<file path="src/rtl/pipelined_shift_unit.sv">
// Two-stage pipelined barrel shifter: SLL / SRL / SRA / ROL by a variable amount, with a passthrough tag.
// Latency: result on out_* right after the second rising edge counted from the accept edge; one op per cycle.
// Backpressure: valid/ready; a stalled output holds, stage 1 still fills, in_ready drops when both stages are full.
//
// Ports:
//   clock, reset_n        rising-edge clock, asynchronous active-low reset
//   flush                 synchronous flush of both stages (beats accept and advance)
//   in_valid/in_ready     input handshake; in_data, in_shamt, in_op, in_tag qualify in_valid
//   out_valid/out_ready   output handshake; out_data, out_tag come straight from stage-2 registers
//
// in_op encoding: 00 SLL, 01 SRL, 10 SRA, 11 ROL.

module pipelined_shift_unit #(
   parameter int WIDTH   = 32,
   parameter int SHAMT_W = $clog2(WIDTH),
   parameter int SPLIT   = SHAMT_W / 2,
   parameter int TAG_W   = 5
) (
   input  logic               clock,
   input  logic               reset_n,
   input  logic               flush,
   input  logic               in_valid,
   output logic               in_ready,
   input  logic [WIDTH-1:0]   in_data,
   input  logic [SHAMT_W-1:0] in_shamt,
   input  logic [1:0]         in_op,
   input  logic [TAG_W-1:0]   in_tag,
   output logic               out_valid,
   input  logic               out_ready,
   output logic [WIDTH-1:0]   out_data,
   output logic [TAG_W-1:0]   out_tag
);

   localparam logic [1:0] OP_SLL = 2'b00;
   localparam logic [1:0] OP_SRL = 2'b01;
   localparam logic [1:0] OP_SRA = 2'b10;
   localparam logic [1:0] OP_ROL = 2'b11;

   // Number of shift-amount bits resolved in stage 1 (the upper ones).
   localparam int N_HI = SHAMT_W - SPLIT;

   // One barrel layer: shift x by a constant power of two in the selected mode.
   // SRA fills with an explicit sign bit so stage 2 can use the original operand's
   // sign rather than whatever the partial result's MSB happens to be.
   function automatic logic [WIDTH-1:0] shift_layer(
      input logic [WIDTH-1:0]   x,
      input logic [1:0]         op,
      input logic               fill,
      input logic [SHAMT_W-1:0] amt
   );
      logic [2*WIDTH-1:0] ext;
      logic [WIDTH-1:0]   r;
      ext = '0;
      r   = x;
      case (op)
         OP_SLL: r = x << amt;
         OP_SRL: r = x >> amt;
         OP_SRA: begin
            ext = {{WIDTH{fill}}, x} >> amt;
            r   = ext[WIDTH-1:0];
         end
         OP_ROL: begin
            // Upper half of {x,x} << amt is the left rotation of x.
            ext = {x, x} << amt;
            r   = ext[2*WIDTH-1:WIDTH];
         end
         default: r = x;
      endcase
      return r;
   endfunction

   // ------------------------------------------------------------------
   // Pipeline state
   // ------------------------------------------------------------------
   logic               s1_valid;
   logic [WIDTH-1:0]   s1_data;
   logic [SPLIT-1:0]   s1_lo;
   logic [1:0]         s1_op;
   logic [TAG_W-1:0]   s1_tag;
   logic               s1_sign;

   logic               s2_valid;
   logic [WIDTH-1:0]   s2_data;
   logic [TAG_W-1:0]   s2_tag;

   // ------------------------------------------------------------------
   // Handshake
   // ------------------------------------------------------------------
   logic s2_adv;
   logic s1_adv;
   logic accept;

   assign s2_adv   = !s2_valid || out_ready;
   assign s1_adv   = !s1_valid || s2_adv;
   assign in_ready = s1_adv && !flush;
   assign accept   = in_valid && in_ready;

   // ------------------------------------------------------------------
   // Stage 1 datapath: coarse shift by in_shamt[SHAMT_W-1:SPLIT] * 2^SPLIT
   // ------------------------------------------------------------------
   logic [WIDTH-1:0] hi_chain [N_HI+1];

   assign hi_chain[0] = in_data;

   for (genvar g = 0; g < N_HI; g++) begin : g_hi_layer
      assign hi_chain[g+1] = in_shamt[SPLIT+g]
                           ? shift_layer(hi_chain[g], in_op, in_data[WIDTH-1], SHAMT_W'(2 ** (SPLIT + g)))
                           : hi_chain[g];
   end

   // ------------------------------------------------------------------
   // Stage 2 datapath: fine shift by the registered low amount bits
   // ------------------------------------------------------------------
   logic [WIDTH-1:0] lo_chain [SPLIT+1];

   assign lo_chain[0] = s1_data;

   for (genvar g = 0; g < SPLIT; g++) begin : g_lo_layer
      assign lo_chain[g+1] = s1_lo[g]
                           ? shift_layer(lo_chain[g], s1_op, s1_sign, SHAMT_W'(2 ** g))
                           : lo_chain[g];
   end

   // ------------------------------------------------------------------
   // Registers
   // ------------------------------------------------------------------
   always_ff @(posedge clock or negedge reset_n) begin
      if (!reset_n) begin
         s1_valid <= 1'b0;
         s1_data  <= '0;
         s1_lo    <= '0;
         s1_op    <= '0;
         s1_tag   <= '0;
         s1_sign  <= 1'b0;
         s2_valid <= 1'b0;
         s2_data  <= '0;
         s2_tag   <= '0;
      end else if (flush) begin
         // Payload registers keep stale contents; valids qualify them.
         s1_valid <= 1'b0;
         s2_valid <= 1'b0;
      end else begin
         // Stage 2 takes whatever stage 1 holds in the same edge it drains.
         if (s2_adv) begin
            s2_valid <= s1_valid;
            if (s1_valid) begin
               s2_data <= lo_chain[SPLIT];
               s2_tag  <= s1_tag;
            end
         end
         if (s1_adv) begin
            s1_valid <= accept;
            if (accept) begin
               s1_data <= hi_chain[N_HI];
               s1_lo   <= in_shamt[SPLIT-1:0];
               s1_op   <= in_op;
               s1_tag  <= in_tag;
               s1_sign <= in_data[WIDTH-1];
            end
         end
      end
   end

   assign out_valid = s2_valid;
   assign out_data  = s2_data;
   assign out_tag   = s2_tag;

endmodule

</file>
<file path="config.mk">
export PLATFORM = asap7
export DESIGN_NAME = pipelined_shift_unit
export DESIGN_NICKNAME = d
export VERILOG_FILES = /design/src/rtl/pipelined_shift_unit.sv
export SDC_FILE = /design/constraint.sdc
export NUM_CORES = 1
export LEC_CHECK = 0
export BUFFER_PORTS_ARGS = -buffer_cell BUFx2_ASAP7_75t_R
export CAP_MARGIN = 20
export CORE_MARGIN = 1
export CORE_UTILIZATION = 55
export CORNER = WC
export DETAILED_ROUTE_END_ITERATION = 7
export HOLD_SLACK_MARGIN = 12.0
export MAX_ROUTING_LAYER = M5
export PLACE_DENSITY = 0.83
export SYNTH_ARGS = -nofsm -noshare
export SYNTH_HDL_FRONTEND = slang
export SYNTH_SLANG_ARGS = --single-unit
export TNS_END_PERCENT = 50
</file>
<file path="constraint.sdc">
# times in ps, capacitances in fF
create_clock -name clock -period 470 [get_ports clock]
set_input_delay 23.5 -clock clock [delete_from_list [all_inputs] [get_ports clock]]
set_output_delay 23.5 -clock clock [all_outputs]
set_load 1 [all_outputs]
</file>
==> flow_summary.json, run 1 <==
{
  "status": "finished, violations left",
  "violations": "setup timing",
  "die_w_um": 16.3,
  "grt_max_degree": 48,
  "synth.area.top_cells": "DFFASRHQNx1 (27%), AO21x1 (11%), OA211x2 (7.2%)",
  "critPathTopFamily": "buffers and inverters",
  "dp_slack_ps": 15.2,
  "final_common_cell": "BUFx2",
  "wl_per_cell_um": 2.27,
  "cp_slowest_cell": "DFFASRHQNx1",
  "maxSlewHeadroom_pct": 38.2,
  "worst-path-max-fanout": 15,
  "ys_seq_area_share_pct": 27.1,
  "rsz0062_at_grt": "true",
  "firstDrtPassIters": 4,
  "syn-cell-area_um2": 113,
  "yosysTopAreaCell": "DFFASRHQNx1",
  "fp.dieH_um": 16.3,
  "dp_hpwl_mm": 2.08,
  "synth_seq_cells": 81,
  "startpoint_type": "flop",
  "cts.path.max_buffers": 2,
  "power_density_mw_per_mm2": 5550,
  "grt_pass1_wl_mm": 4.36,
  "maxSlewViolCount": 0,
  "crit_top_cell": "OA211x2",
  "worstSetupPathType": "reg -> reg",
  "timing.critical_path.buf_inv": 2,
  "overflow": 0,
  "synth_cells": 951,
  "antenna_cells": 0,
  "place.gp.congestion": 0.676,
  "fin_nets": 1176,
  "ant_nets": 0,
  "area_growth_pct": 14.2,
  "synthDistinctLibCells": 37,
  "worst_ep_arrival_time_ps": 560,
  "pin_count": 88,
  "hold_violations": 0,
  "yosys_warnings": 1,
  "fill_cells": 1093,
  "clkLatencyLatePin_ps": 98,
  "core_um2": 201,
  "clk_pin_slew_ps": 45,
  "power_uw": 718,
  "htreeDepth": 3,
  "syn_area_per_cell_um2": 0.119,
  "worstReg2RegEnd": "out_data[6]$_DFFE_PN0P_",
  "hold_ws_ps": 22.6,
  "drive_gt1_share_pct": 40.5,
  "max_stage_delay_ps": 108,
  "critPathCaptureType": "flop",
  "path_cells": "BUFx3 > XNOR2x1 > BUFx4 > OA211x2 > OR3x1 > OA211x2",
  "min_path_type": "in -> async",
  "drc_errors": 0,
  "drt_iter0_drc": 406,
  "num_vias": 9875,
  "worstRegToRegCells": 6,
  "r2r_slack_ps": -0.4,
  "leakage_uw": 1.23,
  "period_needed_ps": 470,
  "grt_pass1_vias": 8596,
  "final_cell_mix": "BUFx2 (149), AO21x1 (142), NAND2x1 (89), INVx1 (85)",
  "fmax_mhz": 2130,
  "ir_drop_uv": 2280,
  "fin_skew_ps": 7.67,
  "viasPerCell": 7.99,
  "worst_pin_slew_ps": 198,
  "cts_tree": "done",
  "maxCapViolCount": 0,
  "std_cell_rows": 52,
  "cts.sink_count": 81,
  "cts_buffers": 9,
  "netlist.area_leader.share_pct": 27.1,
  "postPlaceCellArea_um2": 123,
  "period_share_pct": 100,
  "layout_setup_ws_ps": -0.427,
  "setup_viol": 3,
  "track_usage_pct": 16.3,
  "synth_flop_cell": "DFFASRHQNx1",
  "io_buffers": 87,
  "drt-total-wl_mm": 2.80,
  "fin_area_um2": 129,
  "initial_core_util_pct": 56.4,
  "cts_root_buf": "BUFx4",
  "async_flop_share_pct": 100,
  "r2r-start": "s1_op[1]$_DFFE_PN0P_",
  "cp_data_required_time_ps": 560,
  "die_area_um2": 267
}
-- power breakdown --
part	switching, uW	internal [uW]
logic	189	199
registers	30.2	198
clock network	61.4	40.1
-- per-layer routing --
metal,up-vias,routed length [um],share of wire [%],track usage (%)
M7,-,0,0,-
M6,0,0,0,-
M5,0,92,3.3,2.93
M4,84,327,12,2.21
M3,838,1410,50,25.9
M2,5284,972,35,29.7
M1,3669,-,-,-
-- worst register-to-register path: stages, from the launching register on --
cell and delay [ps]:
DFFASRHQNx1 108, BUFx3 42, XNOR2x1 59, BUFx4 83, OA211x2 68, OR3x1 48
OA211x2 55
-- synth_stat cells (2+ instances only) --
library cell    n
INVx1          85
OA222x2         4
AOI21x1        26
NOR2x1         23
OA221x2         2
AO22x1         17
BUFx2          79
OA21x2         80
XNOR2x1         2
AO32x1          8
BUFx6f          2
AOI22x1         2
AND3x1         13
OA211x2        70
OR2x2          12
AND2x2         81
AO21x1        142
AO221x1        46
OR3x1          31
DFFASRHQNx1    81
OA22x2          3
AOI211x1        4
BUFx3          11
NAND2x1        90
AOI221x1        2
OR4x1           6
XOR2x2          2
OAI22x1         4
AO31x2          5
OAI21x1        11
-- how the worst max path moves through the flow --
| stage | to | start | cells after the start |
|---|---|---|---|
| after floorplan | out_data[2]$_DFFE_PN0P_ | s1_op[1]$_DFFE_PN0P_ | 7 |
| after global placement | out_data[3]$_DFFE_PN0P_ | s1_op[1]$_DFFE_PN0P_ | 9 |
| after detailed placement | out_data[3]$_DFFE_PN0P_ | s1_op[1]$_DFFE_PN0P_ | 9 |
| after CTS | out_data[3]$_DFFE_PN0P_ | s1_op[1]$_DFFE_PN0P_ | 9 |
| after global routing | out_data[9]$_DFFE_PN0P_ | s1_op[1]$_DFFE_PN0P_ | 8 |
| final | out_data[6]$_DFFE_PN0P_ | s1_op[1]$_DFFE_PN0P_ | 6 |
-- logic make-up after synthesis --
logic type             Yosys count  synth area share (%)
AO/OA/AOI/OAI                  430                  42.8
AND/OR/NAND/NOR                256                  19.9
buffers and inverters          179                  9.63
flip-flops                      81                  27.1
XOR/XNOR                         4                 0.592
other                            1                0.0386
-- area by class of cell --
class,count,area (um^2),area share [%]
tie cells,81,3.54,2.74
well taps,104,3.03,2.34
repair buffers,178,14.4,11.2
multi-input cells,690,71.7,55.4
flip-flops and latches,81,30.7,23.7
clock inverters,6,0.991,0.767
clock buffers,10,1.12,0.868
inverters,86,3.79,2.93
-- timing repair --
| item | 4_1_cts | 5_1_grt |
|---|---|---|
| setup buffers | 0 | 6 |
| hold buffers | 35 | 1 |
| setup endpoints to repair | 0 | 14 |
| hold endpoints to repair | 56 | 1 |
-- registers in the layout (all words and copies together) (netlist names) --
| name | count |
|---|---|
| out_data | 32 |
| s1_data | 32 |
| out_tag | 5 |
| s1_tag | 5 |
| s1_lo | 2 |
| s1_op | 2 |
| out_valid | 1 |
| s1_sign | 1 |
| s1_valid | 1 |
-- stage by stage --
stage / instances / setup TNS (ps) / util (%)
after CTS: 1225 / 0 / 63.8
after floorplan: 1031 / 0 / -
after global routing: 1236 / -36.0 / 64.4
after detailed placement: 1174 / 0 / 61.4
final: 1236 / -1.01 / 64.4
after global placement: 1174 / 0 / 61.4
No activity file was read; power rests on OpenSTA's default activity.
==> run 2, diff against run 1 <==
--- a/config.mk
+++ b/config.mk
@@ -5,6 +5,7 @@
 export SDC_FILE = /design/constraint.sdc
 export NUM_CORES = 1
 export LEC_CHECK = 0
+export ABC_AREA = 1
 export BUFFER_PORTS_ARGS = -buffer_cell BUFx2_ASAP7_75t_R
 export CAP_MARGIN = 20
 export CORE_MARGIN = 1
==> constraint.sdc (replaced) <==
# times in ps, capacitances in fF
create_clock -name clock -period 600 [get_ports clock]
set_input_delay 30 -clock clock [delete_from_list [all_inputs] [get_ports clock]]
set_output_delay 30 -clock clock [all_outputs]
set_load 1 [all_outputs]
==> run 2 against run 1 <==
Net effect: total power decreased by 26%; the run now ends clean; die area increased by 0.40%; critical path depth increased by 1; global-route usage decreased by 1.7 points; maximum frequency decreased by 1.3%; critical endpoint is now out_data[20]$_DFFE_PN0P_; final cell count decreased by 2.3%; non-clock buffer count decreased by 34; count of clock-buffer cells in the layout decreased by 1; sequential power decreased by 24%; largest power group unchanged; clock power decreased by 26%.
==> flow_summary.json, run 2 <==
{
  "status": "completed",
  "fin_area_um2": 127,
  "route.m3.wl_mm": 1.23,
  "postPlaceCellArea_um2": 123,
  "crit_cells": 7,
  "setup_viol": 0,
  "path_cells": "XNOR2x2 > BUFx6f > AO21x1 > OAI22x1 > NAND2x1 > NAND2x1 > AOI22x1",
  "startpoint_type": "flop",
  "wirelength_m2_um": 903,
  "synth_most_common_cell": "AOI21x1",
  "rsz0062_at_grt": "false",
  "p_int_uw": 283,
  "multi_input_area_um2": 72.8,
  "p_switching_uw": 245,
  "pin_count": 88,
  "final_cell_mix": "AOI21x1 (170), NOR2x1 (139), BUFx2 (127), NAND2x1 (106), OAI21x1 (91)",
  "worst-path-max-fanout": 56,
  "track_usage_pct": 14.6,
  "synth.area.top_cells": "DFFASRHQNx1 (27%), AOI21x1 (17%), NOR2x1 (11%)",
  "worstRegToRegCells": 7,
  "synth_flop_cell": "DFFASRHQNx1",
  "dr_wl_m4_um": 208,
  "yosys.area_share.simple_pct": 21.7,
  "hold_depth": 4,
  "m3_usage_pct": 22.7,
  "area_growth_pct": 11.5,
  "yosysTopAreaCell": "DFFASRHQNx1",
  "dp.cells": 1160,
  "r2r_slack_ps": 123,
  "std_cell_rows": 52,
  "synth_commonest_cells": "AOI21x1 (170), NOR2x1 (139), NAND2x1 (106)",
  "netlist.area_leader.share_pct": 27.0,
  "yosys_warnings": 1,
  "overflow": 0,
  "clkLatencyLatePin_ps": 96,
  "fp.dieH_um": 16.4,
  "grt_pass1_vias": 8072,
  "top_usage_layer": "M2",
  "cts_root_buf": "BUFx4",
  "wl_per_cell_um": 1.98,
  "async_flop_share_pct": 100,
  "synth_seq_cells": 81,
  "worst_ep_arrival_time_ps": 537,
  "period_share_pct": 79.4,
  "worst_pin_slew_ps": 230,
  "cp_slowest_cell": "DFFASRHQNx1",
  "synthDistinctLibCells": 26,
  "final_common_cell": "AOI21x1",
  "cts_tree": "done",
  "p_comb_share_pct": 52.9,
  "drt_iter0_drc": 193,
  "viasPerCell": 7.21,
  "power_density_mw_per_mm2": 4170,
  "setup_tns_ps": 0,
  "place.gp.congestion": 0.603,
  "syn-cell-area_um2": 114,
  "ant_nets": 0,
  "die_w_um": 16.4,
  "synthAdderAreaFrac_pct": 0,
  "timing.critical_path.buf_inv": 1,
  "fill_cells": 1099,
  "initial_core_util_pct": 56.6,
  "synth_compound_area_share_pct": 41.7,
  "crit_top_cell": "NAND2x1",
  "maxSlewViolCount": 0,
  "cts.path.max_buffers": 2,
  "cp_data_required_time_ps": 660,
  "maxCapViolCount": 0,
  "fin_nets": 1148,
  "power_uw": 529,
  "grt_pass1_wl_mm": 3.99,
  "synth_comb_area_leader": "compound AO/OA/AOI/OAI gates",
  "drive_gt1_share_pct": 19.6,
  "fmax_mhz": 2100,
  "max_stage_delay_ps": 122,
  "die_area_um2": 268,
  "worstSetupPathType": "reg -> reg",
  "netSwitchingFraction_pct": 46.3,
  "clock_power_share_pct": 14.3,
  "m4_usage_pct": 1.83,
  "cts.sink_count": 81,
  "fin_skew_ps": 7.55,
  "io_buffers": 87,
  "synthXorXnorAreaFrac_pct": 0.564,
  "clk_pin_slew_ps": 42,
  "grt_max_degree": 57,
  "antenna_cells": 0,
  "hold_ws_ps": 21.5,
  "instances_no_fill": 1208,
  "min_path_type": "in -> reg",
  "drt-total-wl_mm": 2.39,
  "period_needed_ps": 477,
  "startpoint": "s1_op[0]$_DFFE_PN0P_",
  "core_um2": 201,
  "num_vias": 8704,
  "cts_buffers": 9,
  "synth_cells": 941,
  "leakage_uw": 1.11,
  "htreeDepth": 3,
  "ys_seq_area_share_pct": 27.0,
  "cp-endpoint": "out_data[20]$_DFFE_PN0P_",
  "worstReg2RegEnd": "out_data[20]$_DFFE_PN0P_",
  "ir_drop_uv": 1850,
  "hold_violations": 0,
  "drc_errors": 0,
  "p_seq_share_pct": 32.8,
  "syn_area_per_cell_um2": 0.121,
  "critPathCaptureType": "flop",
  "critPathTopFamily": "flip-flops",
  "register_area_um2": 30.7,
  "r2r-start": "s1_op[0]$_DFFE_PN0P_",
  "firstDrtPassIters": 4,
  "m2_usage_pct": 28.1,
  "dp_hpwl_mm": 1.82,
  "maxSlewHeadroom_pct": 28.2
}
==> run 2: cell types whose count changed after synthesis, sizes merged, moves of 47 or more <==
cell   previous run  this run
AO21            143        66
NOR2             23       139
AND2             81         9
OAI21            11        91
OA211            70         0
AOI21            26       170
OA21             80        33
==> run 2: worst min-delay path, cell delays in order <==
cell,delay (ps)
BUFx2,23
BUFx2,39
AND3x1,29
AO21x1,26
==> run 2: logic make-up after synthesis <==
family / Yosys count
flip-flops: 81
XOR/XNOR: 4
AO/OA/AOI/OAI: 414
other: 1
AND/OR/NAND/NOR: 273
buffers and inverters: 168
==> run 2: power groups by stage <==
stage / registers [uW] / logic [uW] / clock network (uW)
after global placement: 176 / 273 / 0
after global routing: 175 / 296 / 79.4
after floorplan: 172 / 228 / 0
final: 174 / 280 / 75.5
after CTS: 173 / 280 / 75.8
after detailed placement: 177 / 276 / 0
==> run 2: per-layer routing <==
metal,up-vias,share of wire [%]
M1,3375,-
M2,4782,38
M3,501,51
M4,46,8.7
M5,0,2.0
M6,0,0
M7,-,0
==> run 2: final cells by class <==
type	instances	area share [%]
Clock inverter	7	0.529
Sequential cell	81	24.2
Inverter	91	3.21
Timing Repair Buffer	144	8.75
Tap cell	104	2.39
Multi-Input combinational cell	691	57.4
Tie cell	81	2.79
Clock buffer	9	0.724
==> run 2: repair_timing <==
action | 4_1_cts | 5_1_grt
hold buffers | 31 | 1
hold endpoints to repair | 58 | 1
setup buffers | 0 | 0
==> run 2: per-stage QoR <==
stage | util, % | setup WS, ps
final | 63.1 | 123
after global routing | 63.1 | 116
after CTS | 63.1 | 140
after detailed placement | 61.1 | 136
after global placement | 61.1 | 143
after floorplan | - | 185
==> run 2: worst min-delay path by stage <==
stage / from / endpoint / slack, ps
5_1_grt: in_data[31] / s1_sign$_DFFE_PN0P_ / 17
3_5_place_dp: flush / out_valid$_DFFE_PN0P_ / 53
4_1_cts: flush / out_valid$_DFFE_PN0P_ / 13
3_3_place_gp: flush / out_valid$_DFFE_PN0P_ / 52
6_report: in_data[31] / s1_sign$_DFFE_PN0P_ / 21
2_1_floorplan: reset_n / out_data[0]$_DFFE_PN0P_ / 2
==> run 3, diff against run 2 <==
==> constraint.sdc (replaced) <==
# times in ps, capacitances in fF
create_clock -name clock -period 490 [get_ports clock]
set_input_delay 24.5 -clock clock [delete_from_list [all_inputs] [get_ports clock]]
set_output_delay 24.5 -clock clock [all_outputs]
set_load 1 [all_outputs]
==> run 3 against run 2 <==
Net effect: hold slack lost 3.9 ps; non-clock buffer count rose by 7; final cell count rose by 0.58%; flip-flop and latch count stayed put; maximum frequency is 5.3% higher; design area is 1.3% higher; core utilization up 0.81 points; via count decreased by 0.47%; sequential share of layout area decreased by 0.31 points; setup slack worse by 86 ps; critical endpoint is now s1_data[13]$_DFFE_PN0P_; largest cell class unchanged.
==> flow_summary.json, run 3 (same netlist as run 2, synthesis figures left out) <==
{
  "status": "completed",
  "worst_ep_arrival_time_ps": 519,
  "worstRegToRegCells": 7,
  "fp.dieH_um": 16.4,
  "place.gp.congestion": 0.622,
  "timing.critical_path.buf_inv": 2,
  "cp_slowest_cell": "DFFASRHQNx1",
  "cp-endpoint": "s1_data[13]$_DFFE_PN0P_",
  "firstDrtPassIters": 4,
  "setup_viol": 0,
  "hold_ws_ps": 17.6,
  "htreeDepth": 3,
  "maxSlewViolCount": 0,
  "crit_cells": 7,
  "final_cell_mix": "AOI21x1 (170), NOR2x1 (139), BUFx2 (129), NAND2x1 (106), OAI21x1 (91)",
  "dp_hpwl_mm": 1.76,
  "drt_iter0_drc": 153,
  "maxSlewHeadroom_pct": 38.2,
  "antenna_cells": 0,
  "startpoint_type": "flop",
  "final_common_cell": "AOI21x1",
  "fin_nets": 1155,
  "period_needed_ps": 453,
  "r2r-start": "out_valid$_DFFE_PN0P_",
  "cp_data_required_time_ps": 556,
  "power_density_mw_per_mm2": 5070,
  "initial_core_util_pct": 56.6,
  "fmax_mhz": 2210,
  "track_usage_pct": 14.0,
  "drive_gt1_share_pct": 20.1,
  "ir_drop_uv": 2140,
  "cts.path.max_buffers": 2,
  "die_w_um": 16.4,
  "path_cells": "NOR2x1 > AO21x1 > INVx1 > AND2x2 > INVx2 > AOI21x1 > AOI21x1",
  "utilization_pct": 63.9,
  "cts_root_buf": "BUFx4",
  "r2r_slack_ps": 37,
  "clkLatencyLatePin_ps": 97,
  "area_growth_pct": 12.9,
  "rsz0062_at_grt": "false",
  "cts_tree": "done",
  "clk_pin_slew_ps": 44,
  "worst_pin_slew_ps": 198,
  "worstReg2RegEnd": "s1_data[13]$_DFFE_PN0P_",
  "postPlaceCellArea_um2": 124,
  "critPathCaptureType": "flop",
  "fin_area_um2": 128,
  "core_um2": 201,
  "drc_errors": 0,
  "io_buffers": 87,
  "overflow": 0,
  "num_vias": 8663,
  "worstSetupPathType": "reg -> reg",
  "leakage_uw": 1.13,
  "critPathTopFamily": "buffers and inverters",
  "register_area_um2": 30.7,
  "drt-total-wl_mm": 2.31,
  "setup_tns_ps": 0,
  "pin_count": 88,
  "fill_cells": 1074,
  "fin_skew_ps": 7.45,
  "period_share_pct": 92.4,
  "grt_pass1_vias": 7974,
  "worst-path-max-fanout": 21,
  "startpoint": "out_valid$_DFFE_PN0P_",
  "hold_violations": 0,
  "maxCapViolCount": 0,
  "power_uw": 651,
  "multi_input_area_um2": 72.8,
  "grt_max_degree": 50,
  "min_path_type": "in -> reg",
  "wl_per_cell_um": 1.90,
  "ant_nets": 0,
  "std_cell_rows": 52,
  "grt_pass1_wl_mm": 3.82,
  "die_area_um2": 268,
  "cts_buffers": 9,
  "crit_top_cell": "AOI21x1",
  "max_stage_delay_ps": 105,
  "viasPerCell": 7.13,
  "cts.sink_count": 81
}
run 3: cell types whose count changed in the layout (fill, tap and decap cells not counted), moves of 2 or more:
cell,before,now
CKINVDCx5p33,0,2
BUFx5,4,7
BUFx3,9,7
BUFx6f,4,7
BUFx2,127,129
run 3: worst min-delay path by stage:
stage | from | endpoint | cells after the start
6_report | in_data[31] | s1_sign$_DFFE_PN0P_ | 4
5_1_grt | in_data[31] | s1_sign$_DFFE_PN0P_ | 4
4_1_cts | reset_n | out_data[1]$_DFFE_PN0P_ | 5
3_5_place_dp | flush | out_valid$_DFFE_PN0P_ | 2
3_3_place_gp | flush | out_valid$_DFFE_PN0P_ | 2
2_1_floorplan | reset_n | out_data[0]$_DFFE_PN0P_ | 0
run 3: tightest hold or removal path: cells and delay by family:
| kind | cells | cell delay [ps] |
|---|---|---|
| and+or+nand+nor | 1 | 29 |
| AOI/OAI and AO/OA | 1 | 26 |
| buffers and inverters | 2 | 63 |
run 3: power by group:
part           total [uW]  switching, uW  leakage (uW)  internal [uW]
clock network        96.1           62.1        0.0274           34.0
logic                 343            211         0.895            130
registers             213           27.6         0.203            185
total                 651            301          1.13            349
run 3: final cells by class:
type	instances	area share (%)
Timing Repair Buffer	151	9.36
Inverter	91	3.17
Tie cell	81	2.76
Sequential cell	81	23.9
Clock buffer	9	0.715
Tap cell	104	2.36
Multi-Input combinational cell	691	56.7
Clock inverter	7	1.07
run 3: metal layers:
layer | global-route usage (%) | wire length (um)
M2 | 26.0 | 850
M3 | 22.2 | 1190
M4 | 1.83 | 223
M5 | 2.05 | 50
M6 | - | 0
M7 | - | 0
run 3: what timing repair did:
item,CTS,global route
setup buffers,0,0
hold buffers,34,1
endpoints found under the hold margin,75,8
run 3: through the flow:
step | setup WS, ps | std cells
after floorplan | 75.3 | 1021
after global placement | 60.4 | 1164
after detailed placement | 52.8 | 1164
after CTS | 43.9 | 1214
after global routing | 18.7 | 1215
final | 37.3 | 1215
